## config.mk

```make
export PLATFORM = ihp-sg13g2
export DESIGN_NAME = lvds_lane_err_mon
export DESIGN_NICKNAME = d
export VERILOG_FILES = /design/src/rtl/lvds_lane_err_mon.sv
export SDC_FILE = /design/constraint.sdc
export NUM_CORES = 1
export LEC_CHECK = 0
export BUFFER_PORTS_ARGS = -buffer_cell sg13g2_buf_2
export CAP_MARGIN = 25
export CORE_AREA = 20 20 98 177
export CTS_CLUSTER_DIAMETER = 30
export DETAILED_ROUTE_END_ITERATION = 8
export DIE_AREA = 0 0 118 197
export GPL_ROUTABILITY_DRIVEN = 0
export PLACE_DENSITY = 0.8
export SLEW_MARGIN = 20
export SYNTH_ARGS = -nofsm -noshare
export SYNTH_HDL_FRONTEND = slang
export SYNTH_SLANG_ARGS = --single-unit
```

## constraint.sdc

```tcl
create_clock -name I_clk -period 1.8 [get_ports I_clk]
set_clock_uncertainty 0.05 [all_clocks]
set_input_delay 0.36 -clock I_clk [delete_from_list [all_inputs] [get_ports I_clk]]
set_output_delay 0.36 -clock I_clk [all_outputs]
set_load 0.005 [all_outputs]
```

## src/rtl/lvds_lane_err_mon.sv

```systemverilog
// rtl/lvds_lane_err_mon.sv - per-lane P/N word compare error monitor with lock FSM; optional ERR_BITCOUNT_EN
module lvds_lane_err_mon #(
    parameter int LANES    = 2,
    parameter int DW       = 7,
    parameter int CNT_W    = 16,
    parameter int LOCK_CNT = 64,
    parameter int LOSS_CNT = 4
) (
    input  logic                   I_clk,
    input  logic                   I_rst,
    input  logic                   I_clr,
    input  logic                   I_data_vld,
    input  logic [LANES-1:0]       I_lane_dpa_done,
    input  logic [LANES*DW-1:0]    I_diff_pdata,
    input  logic [LANES*DW-1:0]    I_diff_ndata,
    output logic [LANES-1:0]       O_error_flag,
    output logic [LANES-1:0]       O_err_sticky,
    output logic [LANES*CNT_W-1:0] O_err_cnt,
    output logic [LANES-1:0]       O_lane_lock,
    output logic                   O_any_error
);

    localparam int RUN_MAX = (LOCK_CNT > LOSS_CNT) ? LOCK_CNT : LOSS_CNT;
    localparam int RUN_W   = $clog2(RUN_MAX + 1);
    localparam int INC_W   = $clog2(DW + 1);
    localparam int SUM_W   = ((CNT_W > INC_W) ? CNT_W : INC_W) + 1;
    localparam logic [CNT_W-1:0] CNT_MAX = '1;

    typedef enum logic [1:0] {ST_IDLE, ST_SEEK, ST_LOCKED} state_t;

    for (genvar k = 0; k < LANES; k++) begin : g_lane
        logic [DW-1:0]    p_w, n_w;
        logic             sample_w, mism_w;
        logic [INC_W-1:0] inc_w;
        logic [SUM_W-1:0] sum_w;
        logic [CNT_W-1:0] cnt_d, cnt_q;
        logic             flag_q, sticky_q, lock_q;
        logic [RUN_W-1:0] run_q;
        state_t           state_q;

        always_comb begin
            p_w      = I_diff_pdata[k*DW +: DW];
            n_w      = I_diff_ndata[k*DW +: DW];
            sample_w = I_data_vld & I_lane_dpa_done[k];
            mism_w   = sample_w && (p_w != n_w);
`ifdef ERR_BITCOUNT_EN
            inc_w    = INC_W'($countones(p_w ^ n_w));
`else
            inc_w    = INC_W'(1);
`endif
            // Sum is one bit wider than either operand so overflow is visible before clamping
            sum_w    = SUM_W'(cnt_q) + SUM_W'(inc_w);
            cnt_d    = (sum_w > SUM_W'(CNT_MAX)) ? CNT_MAX : sum_w[CNT_W-1:0];
        end

        always_ff @(posedge I_clk or posedge I_rst) begin
            if (I_rst) begin
                flag_q   <= 1'b0;
                sticky_q <= 1'b0;
                cnt_q    <= '0;
            end else begin
                flag_q <= mism_w;
                if (I_clr) begin
                    sticky_q <= 1'b0;
                    cnt_q    <= '0;
                end else if (mism_w) begin
                    sticky_q <= 1'b1;
                    cnt_q    <= cnt_d;
                end
            end
        end

        // Losing DPA overrides every other transition
        always_ff @(posedge I_clk or posedge I_rst) begin
            if (I_rst) begin
                state_q <= ST_IDLE;
                run_q   <= '0;
                lock_q  <= 1'b0;
            end else if (!I_lane_dpa_done[k]) begin
                state_q <= ST_IDLE;
                run_q   <= '0;
                lock_q  <= 1'b0;
            end else begin
                case (state_q)
                    ST_IDLE: begin
                        state_q <= ST_SEEK;
                        run_q   <= '0;
                    end
                    ST_SEEK: if (I_data_vld) begin
                        if (mism_w) begin
                            run_q <= '0;
                        end else if (run_q == RUN_W'(LOCK_CNT - 1)) begin
                            state_q <= ST_LOCKED;
                            run_q   <= '0;
                            lock_q  <= 1'b1;
                        end else begin
                            run_q <= run_q + RUN_W'(1);
                        end
                    end
                    ST_LOCKED: if (I_data_vld) begin
                        if (!mism_w) begin
                            run_q <= '0;
                        end else if (run_q == RUN_W'(LOSS_CNT - 1)) begin
                            state_q <= ST_SEEK;
                            run_q   <= '0;
                            lock_q  <= 1'b0;
                        end else begin
                            run_q <= run_q + RUN_W'(1);
                        end
                    end
                    default: begin
                        state_q <= ST_IDLE;
                        run_q   <= '0;
                        lock_q  <= 1'b0;
                    end
                endcase
            end
        end

        assign O_error_flag[k]              = flag_q;
        assign O_err_sticky[k]              = sticky_q;
        assign O_err_cnt[k*CNT_W +: CNT_W]  = cnt_q;
        assign O_lane_lock[k]               = lock_q;
    end

    assign O_any_error = |O_error_flag;

endmodule
```

==> flow_summary.json, run 1 <==
{
  "status": "finished, final reports clean",
  "ys.flop_type": "dfrbpq_1",
  "slew_headroom_pct": 88.8,
  "area_growth_pct": 10.4,
  "rows": 40,
  "critPathKind": "primary input to flip-flop",
  "n_tap_cell": 0,
  "end_kind": "flip-flop",
  "drive_above_1_share_pct": 19.8,
  "yosys.cell_types.count": 37,
  "chipWidth_um": 118,
  "ir_drop_mv": 3.33,
  "fmax_mhz": 702,
  "setup_viol": 0,
  "antenna-diode-count": 0,
  "regToRegSetupSlack_ps": 460,
  "netlist_area_um2": 6620,
  "min_path_cells": 2,
  "grt_max_degree": 9,
  "synth_nets": 461,
  "fillers": 638,
  "crit_arrival_ps": 1410,
  "die_area_um2": 23200,
  "power_density_nw_per_um2": 345,
  "crit_required_ps": 1790,
  "worst_slew_pin_slew_ps": 280,
  "ant_nets": 0,
  "fin_crit_ps": 1420,
  "layout_commonest_cell": "buf_2",
  "multi_input_area_um2": 3320,
  "layout_common_cells": "buf_2, dfrbpq_1, a21oi_1",
  "synthCells": 427,
  "p_int_w": 0.00213,
  "syn_area_per_cell_um2": 15.5,
  "start_util_pct": 56.3,
  "route.detailed.drc": 0,
  "cts_root_buffer": "buf_8",
  "switching_share_pct": 15.5,
  "p_sw_w": 0.000390,
  "seq_area_um2": 2740,
  "power.leakage_nw": 310,
  "antenna_found_initial": 0,
  "track_usage_pct": 8.21,
  "grt_remaining_overflow": 0,
  "io_pins": 73,
  "wirelength_um": 13600,
  "start_kind": "primary input",
  "preCtsSetupSlack_ps": 211,
  "grt_pass1_vias": 3207,
  "coreArea_um2": 11800,
  "tns_ps": 0,
  "finalHoldViolCount": 0,
  "reg2reg_depth": 5,
  "grt_pass1_wl_um": 21300,
  "synth_seq_area_share_pct": 41.4,
  "cts_buffers": 9,
  "rsz0062_at_grt": "false",
  "comb_power_share_pct": 6.7,
  "cts_buffer_depth": 2,
  "vias": 3419,
  "layout_setup_ws_ps": 375,
  "dr.pass1.iters": 4,
  "yosys_warnings": 1,
  "viasPerCell": 6.89,
  "drt_iter0_drc": 248,
  "die_h_um": 197,
  "fin_nets": 532,
  "clk_latency_ps": 170,
  "postCtsResizedCells": 0,
  "holdBufCountCts": 0,
  "crit_fanout": 8,
  "clk_pin_slew_ps": 30,
  "fin_crit_sh_pct": 79.2,
  "cts_sinks": 56,
  "hpwl_um": 11200,
  "drv_fanout": 0,
  "pwr-share-clk_pct": 25.6,
  "post-cts-setup-buffers": 0,
  "drv_cap": 0,
  "hold_path_class": "flip-flop to flip-flop",
  "htree_levels": 3,
  "io_buffers": 72,
  "cts_tree": "done",
  "synth-seq-cells": 56,
  "slew_viol_final": 0,
  "wl_per_cell_um": 27.5,
  "seqPwrFrac_pct": 67.7
}
==> state kept, by name (all words and copies together) (netlist names) <==
| register | count |
|---|---|
| g_lane.sticky_q | 2 |
| g_lane.lock_q | 2 |
| g_lane.state_q | 4 |
| g_lane.flag_q | 2 |
| g_lane.run_q | 14 |
| g_lane.cnt_q | 32 |
==> critical path, stage by stage <==
cell and delay, ps:
buf_2 60, xnor2_1 110, and4_1 240, a21o_1 270
inv_8 50, buf_1 130, and3_1 100, nor3_1 90
==> power by group through the flow <==
stage	Sequential [W]	Combinational, W	Clock [W]
floorplan	0.00172	0.000115	0
global placement	0.00172	0.000163	0
detailed placement	0.00172	0.000168	0
CTS	0.00171	0.000168	0.000661
global route	0.00171	0.000184	0.000700
finish	0.00171	0.000169	0.000645
==> per-stage QoR <==
| stage | utilization, % | hold slack, ps | instances | instance area (µm²) | power [W] |
|---|---|---|---|---|---|
| final | 62.1 | 237 | 496 | 7310 | 0.00252 |
| after global routing | 62.1 | 255 | 496 | 7310 | 0.00259 |
| after CTS | 62.1 | 242 | 496 | 7310 | 0.00254 |
| after detailed placement | 60.3 | 232 | 487 | 7090 | 0.00189 |
| after global placement | 60.3 | 238 | 487 | 7090 | 0.00189 |
| after floorplan | - | 218 | 427 | 6620 | 0.00183 |
==> cell usage after synthesis, drive strengths merged (9+ instances only) <==
cell / number / area (µm²)
dfrbpq: 56 / 2740
buf: 40 / 403
a21oi: 36 / 337
nor3: 35 / 354
and4: 26 / 377
nand2: 24 / 178
inv: 23 / 152
o21ai: 23 / 209
and2: 20 / 181
xnor2: 20 / 290
nand3: 18 / 163
nand4: 17 / 185
and3: 13 / 165
nor2: 13 / 98.0
nor2b: 10 / 90.7
mux2: 9 / 163
==> cell families after synthesis <==
family | count (synthesis) | share of synthesized area, %
XOR/XNOR | 22 | 4.82
flip-flops | 56 | 41.4
buffers and inverters | 63 | 8.39
multiplexers | 9 | 2.47
AO/OA/AOI/OAI | 74 | 11.2
AND/OR/NAND/NOR | 203 | 31.7
==> per-layer routing <==
layer | wire length [µm] | track usage [%] | vias to the layer above
Metal1 | - | - | 1712
Metal2 | 7610 | 23.8 | 1550
Metal3 | 4930 | 10.2 | 154
Metal4 | 1050 | 0.630 | 3
Metal5 | 34 | 0 | -
==> area by class of cell <==
| cell class | count | area share [%] |
|---|---|---|
| multi-input combinational | 308 | 45.5 |
| sequential | 56 | 37.5 |
| timing repair buffer | 100 | 12.0 |
| clock buffer | 9 | 2.91 |
| inverter | 23 | 2.09 |
==> final timing paths <==
check | startpoint | endpoint
max reg2reg | g_lane[0].cnt_q[6] | g_lane[0].cnt_q[10]
min reg2reg | g_lane[0].sticky_q | g_lane[0].sticky_q
max | I_diff_ndata[9] | g_lane[1].cnt_q[1]
min | g_lane[0].sticky_q | g_lane[0].sticky_q
min in group asynchronous | I_rst | g_lane[0].cnt_q[8]
max in group asynchronous | I_rst | g_lane[0].run_q[5]
(Power assumes the default switching activity.)
==> run 2: changes to the inputs <==
CORE_AREA = 20 20 101 184   (was 20 20 98 177)
DIE_AREA = 0 0 121 204   (was 0 0 118 197)
PLACE_DENSITY = 0.78   (was 0.8)
clock period = 1.15 ns   (was 1.8 ns; I/O delays follow)
==> run 2 against run 1 <==
Effect of this change:
- the run now ends with negative setup slack unresolved
- clock power increased by 74%
- via count increased by 18%
- combinational power increased by 110%
- critical path depth unchanged
- sequential power increased by 56%
- utilization increased by 5.8 points
- worst hold slack got worse by 65 ps
- cell count increased by 26%
- non-clock buffer count increased by 121
- die area increased by 6.2%
- count of clock-buffer cells in the layout increased by 7
- largest cell class unchanged
==> flow_summary.json, run 2 (synthesized netlist as in run 1, its figures left out) <==
{
  "status": "finished with violations",
  "violations": "negative setup slack",
  "slew_viol_final": 0,
  "power.leakage_nw": 306,
  "start_util_pct": 51.7,
  "ant_nets": 0,
  "fin_crit_ps": 1270,
  "critPathKind": "flip-flop to flip-flop",
  "cts_sinks": 56,
  "largest_register": "g_lane.cnt_q",
  "antenna_found_initial": 0,
  "finalHoldViolCount": 0,
  "n_tap_cell": 0,
  "route.detailed.drc": 0,
  "holdBufCountCts": 0,
  "utilization_pct": 68.0,
  "crit_required_ps": 1150,
  "max_stage_delay_ps": 180,
  "viasPerCell": 6.44,
  "end_kind": "flip-flop",
  "ir_drop_mv": 6.69,
  "clk_pin_slew_ps": 30,
  "multi_input_area_um2": 3510,
  "seq_area_um2": 2750,
  "drt_iter0_drc": 239,
  "hpwl_um": 12500,
  "die_area_um2": 24700,
  "io_pins": 73,
  "critPathSlowestCell": "dfrbpq_1",
  "critPathTopFamily": "simple AND/OR/NAND/NOR gates",
  "grt_pass1_wl_um": 24400,
  "drive_above_1_share_pct": 25.6,
  "antenna-diode-count": 0,
  "hold_path_class": "primary input to flip-flop",
  "grt_max_degree": 9,
  "fin_crit_sh_pct": 110,
  "drv_fanout": 0,
  "fillers": 655,
  "track_usage_pct": 8.84,
  "cts_buffers": 9,
  "layout_setup_ws_ps": -116,
  "cts_buffer_depth": 2,
  "worst_slew_pin_slew_ps": 250,
  "clk_latency_ps": 180,
  "cts_root_buffer": "buf_8",
  "vias": 4020,
  "wirelength_um": 16000,
  "chipWidth_um": 121,
  "grt_pass1_vias": 3686,
  "fmax_mhz": 790,
  "htree_levels": 3,
  "dr.pass1.iters": 5,
  "fin_nets": 653,
  "cts_tree": "done",
  "path_cells": "and4_1 -> buf_2 -> buf_1 -> nand2_1 -> buf_1 -> nor3_2 -> a21oi_1 -> nor3_1",
  "drv_cap": 0,
  "setup_viol": 30,
  "die_h_um": 204,
  "rows": 42,
  "top_regs": "g_lane.cnt_q (32), g_lane.run_q (14), g_lane.state_q (4)",
  "largest_reg_flops": 32,
  "layout_commonest_cell": "buf_1",
  "crit_arrival_ps": 1260,
  "power_density_nw_per_um2": 476,
  "coreArea_um2": 12800,
  "crit_fanout": 3,
  "io_buffers": 72,
  "start_kind": "flip-flop",
  "path_buf_inv": 3,
  "area_growth_pct": 31.5,
  "dp_cells": 588,
  "fin_cells": 624,
  "grt_remaining_overflow": 0,
  "cpMostUsedCell": "buf_1",
  "layout_common_cells": "buf_1, buf_2, dfrbpq_1",
  "slew_headroom_pct": 90.0,
  "rsz0062_at_grt": "true",
  "wl_per_cell_um": 25.6
}
run 2: changes by cell type in the layout (fill, tap and decap cells not counted), sizes merged:
cell,delta
buf,+128
run 2: worst paths after layout:
path,startpoint,end,slack (ps),cells after the start
max,g_lane[1].cnt_q[5],g_lane[1].cnt_q[8],-120,8
min,I_clr,g_lane[1].cnt_q[15],170,2
max reg2reg,g_lane[1].cnt_q[5],g_lane[1].cnt_q[8],-120,8
min reg2reg,g_lane[0].sticky_q,g_lane[0].sticky_q,250,2
max in group asynchronous,I_rst,g_lane[1].flag_q,450,4
min in group asynchronous,I_rst,g_lane[1].run_q[3],360,3
run 2: layout make-up:
class,instances,share of cell area (%)
Inverter,23,1.77
Clock buffer,16,3.02
Multi-Input combinational cell,308,40.3
Sequential cell,56,31.6
Timing Repair Buffer,221,23.3
run 2: timing repair:
item,CTS,global route
gates resized for setup,9,41
setup endpoints to repair,21,44
pin swaps,13,38
setup buffers,7,13
run 2: worst reg2reg max path, stage delays in order (launching register included):
cell and delay, ps:
dfrbpq_1 180, and4_1 170, buf_2 90, buf_1 70
nand2_1 80, buf_1 140, nor3_2 120, a21oi_1 110
nor3_1 110
run 2: where the power goes:
part	switching, W	total, W	internal [W]
sequential	0.0000136	0.00267	0.00266
combinational	0.000187	0.000354	0.000167
clock	0.000471	0.00112	0.000645
total	0.000672	0.00414	0.00347
run 2: metal layers:
| layer | routed length (µm) | GRT usage [%] |
|---|---|---|
| Metal2 | 8890 | 26.0 |
| Metal3 | 5400 | 10.3 |
| Metal4 | 1700 | 0.883 |
| Metal5 | 0 | 0 |
run 2: per-stage QoR:
| step | instance area (µm²) | TNS [ps] | power (W) | hold slack, ps | setup slack (ps) |
|---|---|---|---|---|---|
| floorplan | 6650 | -4.19 | 0.00287 | 218 | -2.33 |
| global placement | 7930 | -5890 | 0.00300 | 243 | -198 |
| detailed placement | 7930 | -7120 | 0.00301 | 233 | -259 |
| CTS | 8290 | -886 | 0.00413 | 160 | -63.0 |
| global route | 8700 | -4070 | 0.00426 | 173 | -166 |
| finish | 8700 | -1140 | 0.00414 | 173 | -116 |
==> run 3: changes to the inputs <==
CORE_AREA = 20 20 95 172   (was 20 20 101 184)
DIE_AREA = 0 0 115 192   (was 0 0 121 204)
PLACE_DENSITY = unset   (was 0.78)
PLACE_DENSITY_LB_ADDON = 0.2   (was unset)
clock period = 1.6 ns   (was 1.15 ns; I/O delays follow)
==> run 3 against run 2 <==
Effect of this change:
- the run now ends clean
- sequential cell count did not move
- worst setup slack improved by 330 ps
- first-iteration DRC count is 10% higher
- non-clock buffer count decreased by 112
- critical path depth shrank 2
- global-route usage is 0.057 points higher
- combinational power is 45% lower
- count of clock-buffer cells in the layout down 7
- routed wire length shrank 13%
- utilization shrank 0.71 points
- die area fell by 11%
- critical endpoint is now g_lane[0].cnt_q[11]
- highest routed layer is now Metal5
==> flow_summary.json, run 3 (synthesized netlist as in run 1, its figures left out) <==
{
  "status": "finished, final reports clean",
  "clk_pin_slew_ps": 30,
  "cts_tree": "done",
  "rsz0062_at_grt": "false",
  "setup_viol": 0,
  "holdBufCountCts": 0,
  "max_stage_delay_ps": 270,
  "timing.rr.end": "g_lane[0].cnt_q[11]",
  "critPathLaunch": "g_lane[0].cnt_q[4]",
  "largest_register": "g_lane.cnt_q",
  "cts_buffer_depth": 2,
  "n_tap_cell": 0,
  "area_growth_pct": 11.5,
  "start_util_pct": 60.4,
  "start_kind": "flip-flop",
  "drive_above_1_share_pct": 20.2,
  "fin_nets": 541,
  "rows": 39,
  "cts_root_buffer": "buf_8",
  "routed-wl-metal3_um": 4930,
  "finalHoldViolCount": 0,
  "drt_iter0_drc": 263,
  "antenna_found_initial": 0,
  "cts_sinks": 56,
  "tns_ps": 0,
  "path_buf_inv": 1,
  "regToRegSetupSlack_ps": 210,
  "layout_common_cells": "buf_2, dfrbpq_1, a21oi_1",
  "coreArea_um2": 11000,
  "reg2reg_depth": 6,
  "vias": 3498,
  "wirelength_um": 13900,
  "crit_fanout": 7,
  "clk_latency_ps": 180,
  "fmax_mhz": 722,
  "path_cells": "and4_1 -> nand4_1 -> or2_1 -> buf_1 -> and3_1 -> nor3_1",
  "drv_cap": 0,
  "layout_commonest_cell": "buf_2",
  "postCtsResizedCells": 0,
  "io_buffers": 72,
  "crit_arrival_ps": 1370,
  "viasPerCell": 6.93,
  "fin_crit_sh_pct": 86.6,
  "dr.pass1.iters": 4,
  "chipWidth_um": 115,
  "critPathSlowestCell": "and4_1",
  "track_usage_pct": 8.90,
  "largest_reg_flops": 32,
  "antenna-diode-count": 0,
  "holdWs_ps": 252,
  "grt_max_degree": 9,
  "cts_buffers": 9,
  "wl_metal2_um": 7930,
  "slew_headroom_pct": 89.0,
  "grt_pass1_wl_um": 21600,
  "post-cts-setup-buffers": 0,
  "top_regs": "g_lane.cnt_q (32), g_lane.run_q (14), g_lane.state_q (4)",
  "ant_nets": 0,
  "io_pins": 73,
  "wl_per_cell_um": 27.6,
  "grt_remaining_overflow": 0,
  "power.leakage_nw": 253,
  "worst_slew_pin_slew_ps": 276,
  "critPathTopFamily": "simple AND/OR/NAND/NOR gates",
  "critical_path_depth": 6,
  "hold_path_class": "flip-flop to flip-flop",
  "grt_pass1_vias": 3234,
  "metal4_length_um": 1050,
  "fin_crit_ps": 1390,
  "power_density_nw_per_um2": 387,
  "r2r_start": "g_lane[0].cnt_q[4]",
  "hpwl_um": 11200,
  "critPathCapture": "g_lane[0].cnt_q[11]",
  "drv_fanout": 0,
  "die_area_um2": 22100,
  "ir_drop_mv": 3.38,
  "slew_viol_final": 0,
  "end_kind": "flip-flop",
  "die_h_um": 192,
  "critPathKind": "flip-flop to flip-flop",
  "htree_levels": 3,
  "crit_required_ps": 1590,
  "route.detailed.drc": 0
}
## run 3: per-layer routing
metal	global-route usage (%)	up-vias	share of wire, %
Metal1	-	1729	-
Metal3	10.8	177	35
Metal4	0.149	4	7.5
Metal5	0	-	0.25
Metal2	26.2	1588	57
## run 3: cell type report
type | instances | area (µm²)
fill | 583 | 3590
multi-input combinational | 308 | 3320
sequential | 56 | 2740
timing repair buffer | 109 | 949
clock buffer | 9 | 212
inverter | 23 | 152
## run 3: worst min-delay path by stage
stage | from | end | slack [ps] | cells past startpoint
final | g_lane[0].sticky_q | g_lane[0].sticky_q | 250 | 2
after floorplan | g_lane[0].sticky_q | g_lane[0].sticky_q | 220 | 2
after CTS | g_lane[0].sticky_q | g_lane[0].sticky_q | 260 | 2
after detailed placement | g_lane[0].sticky_q | g_lane[0].sticky_q | 250 | 2
after global routing | g_lane[0].sticky_q | g_lane[0].sticky_q | 280 | 2
after global placement | g_lane[1].cnt_q[1] | g_lane[1].cnt_q[1] | 250 | 2
## run 3: power breakdown
| part | internal, W | switching (W) | total, W |
|---|---|---|---|
| Combinational | 0.0000782 | 0.000117 | 0.000195 |
| Sequential | 0.00191 | 0.0000125 | 0.00192 |
| Clock | 0.000414 | 0.000322 | 0.000736 |
## run 3: stage by stage
step / utilization, % / instance area (µm²) / setup slack (ps) / std cells / total power, W
2_1_floorplan: - / 6620 / 40.7 / 427 / 0.00206
6_report: 67.3 / 7380 / 215 / 505 / 0.00285
3_3_place_gp: 65.3 / 7170 / 177 / 496 / 0.00213
3_5_place_dp: 65.3 / 7170 / 150 / 496 / 0.00213
4_1_cts: 67.3 / 7380 / 243 / 505 / 0.00287
5_1_grt: 67.3 / 7380 / 99.7 / 505 / 0.00295
## run 3: worst register-to-register path: cells and delay by family (launching register included)
kind                   cells  stage delay [ps]
buffers and inverters      1              140
AND/OR/NAND/NOR            5              820
flip-flops                 1              240
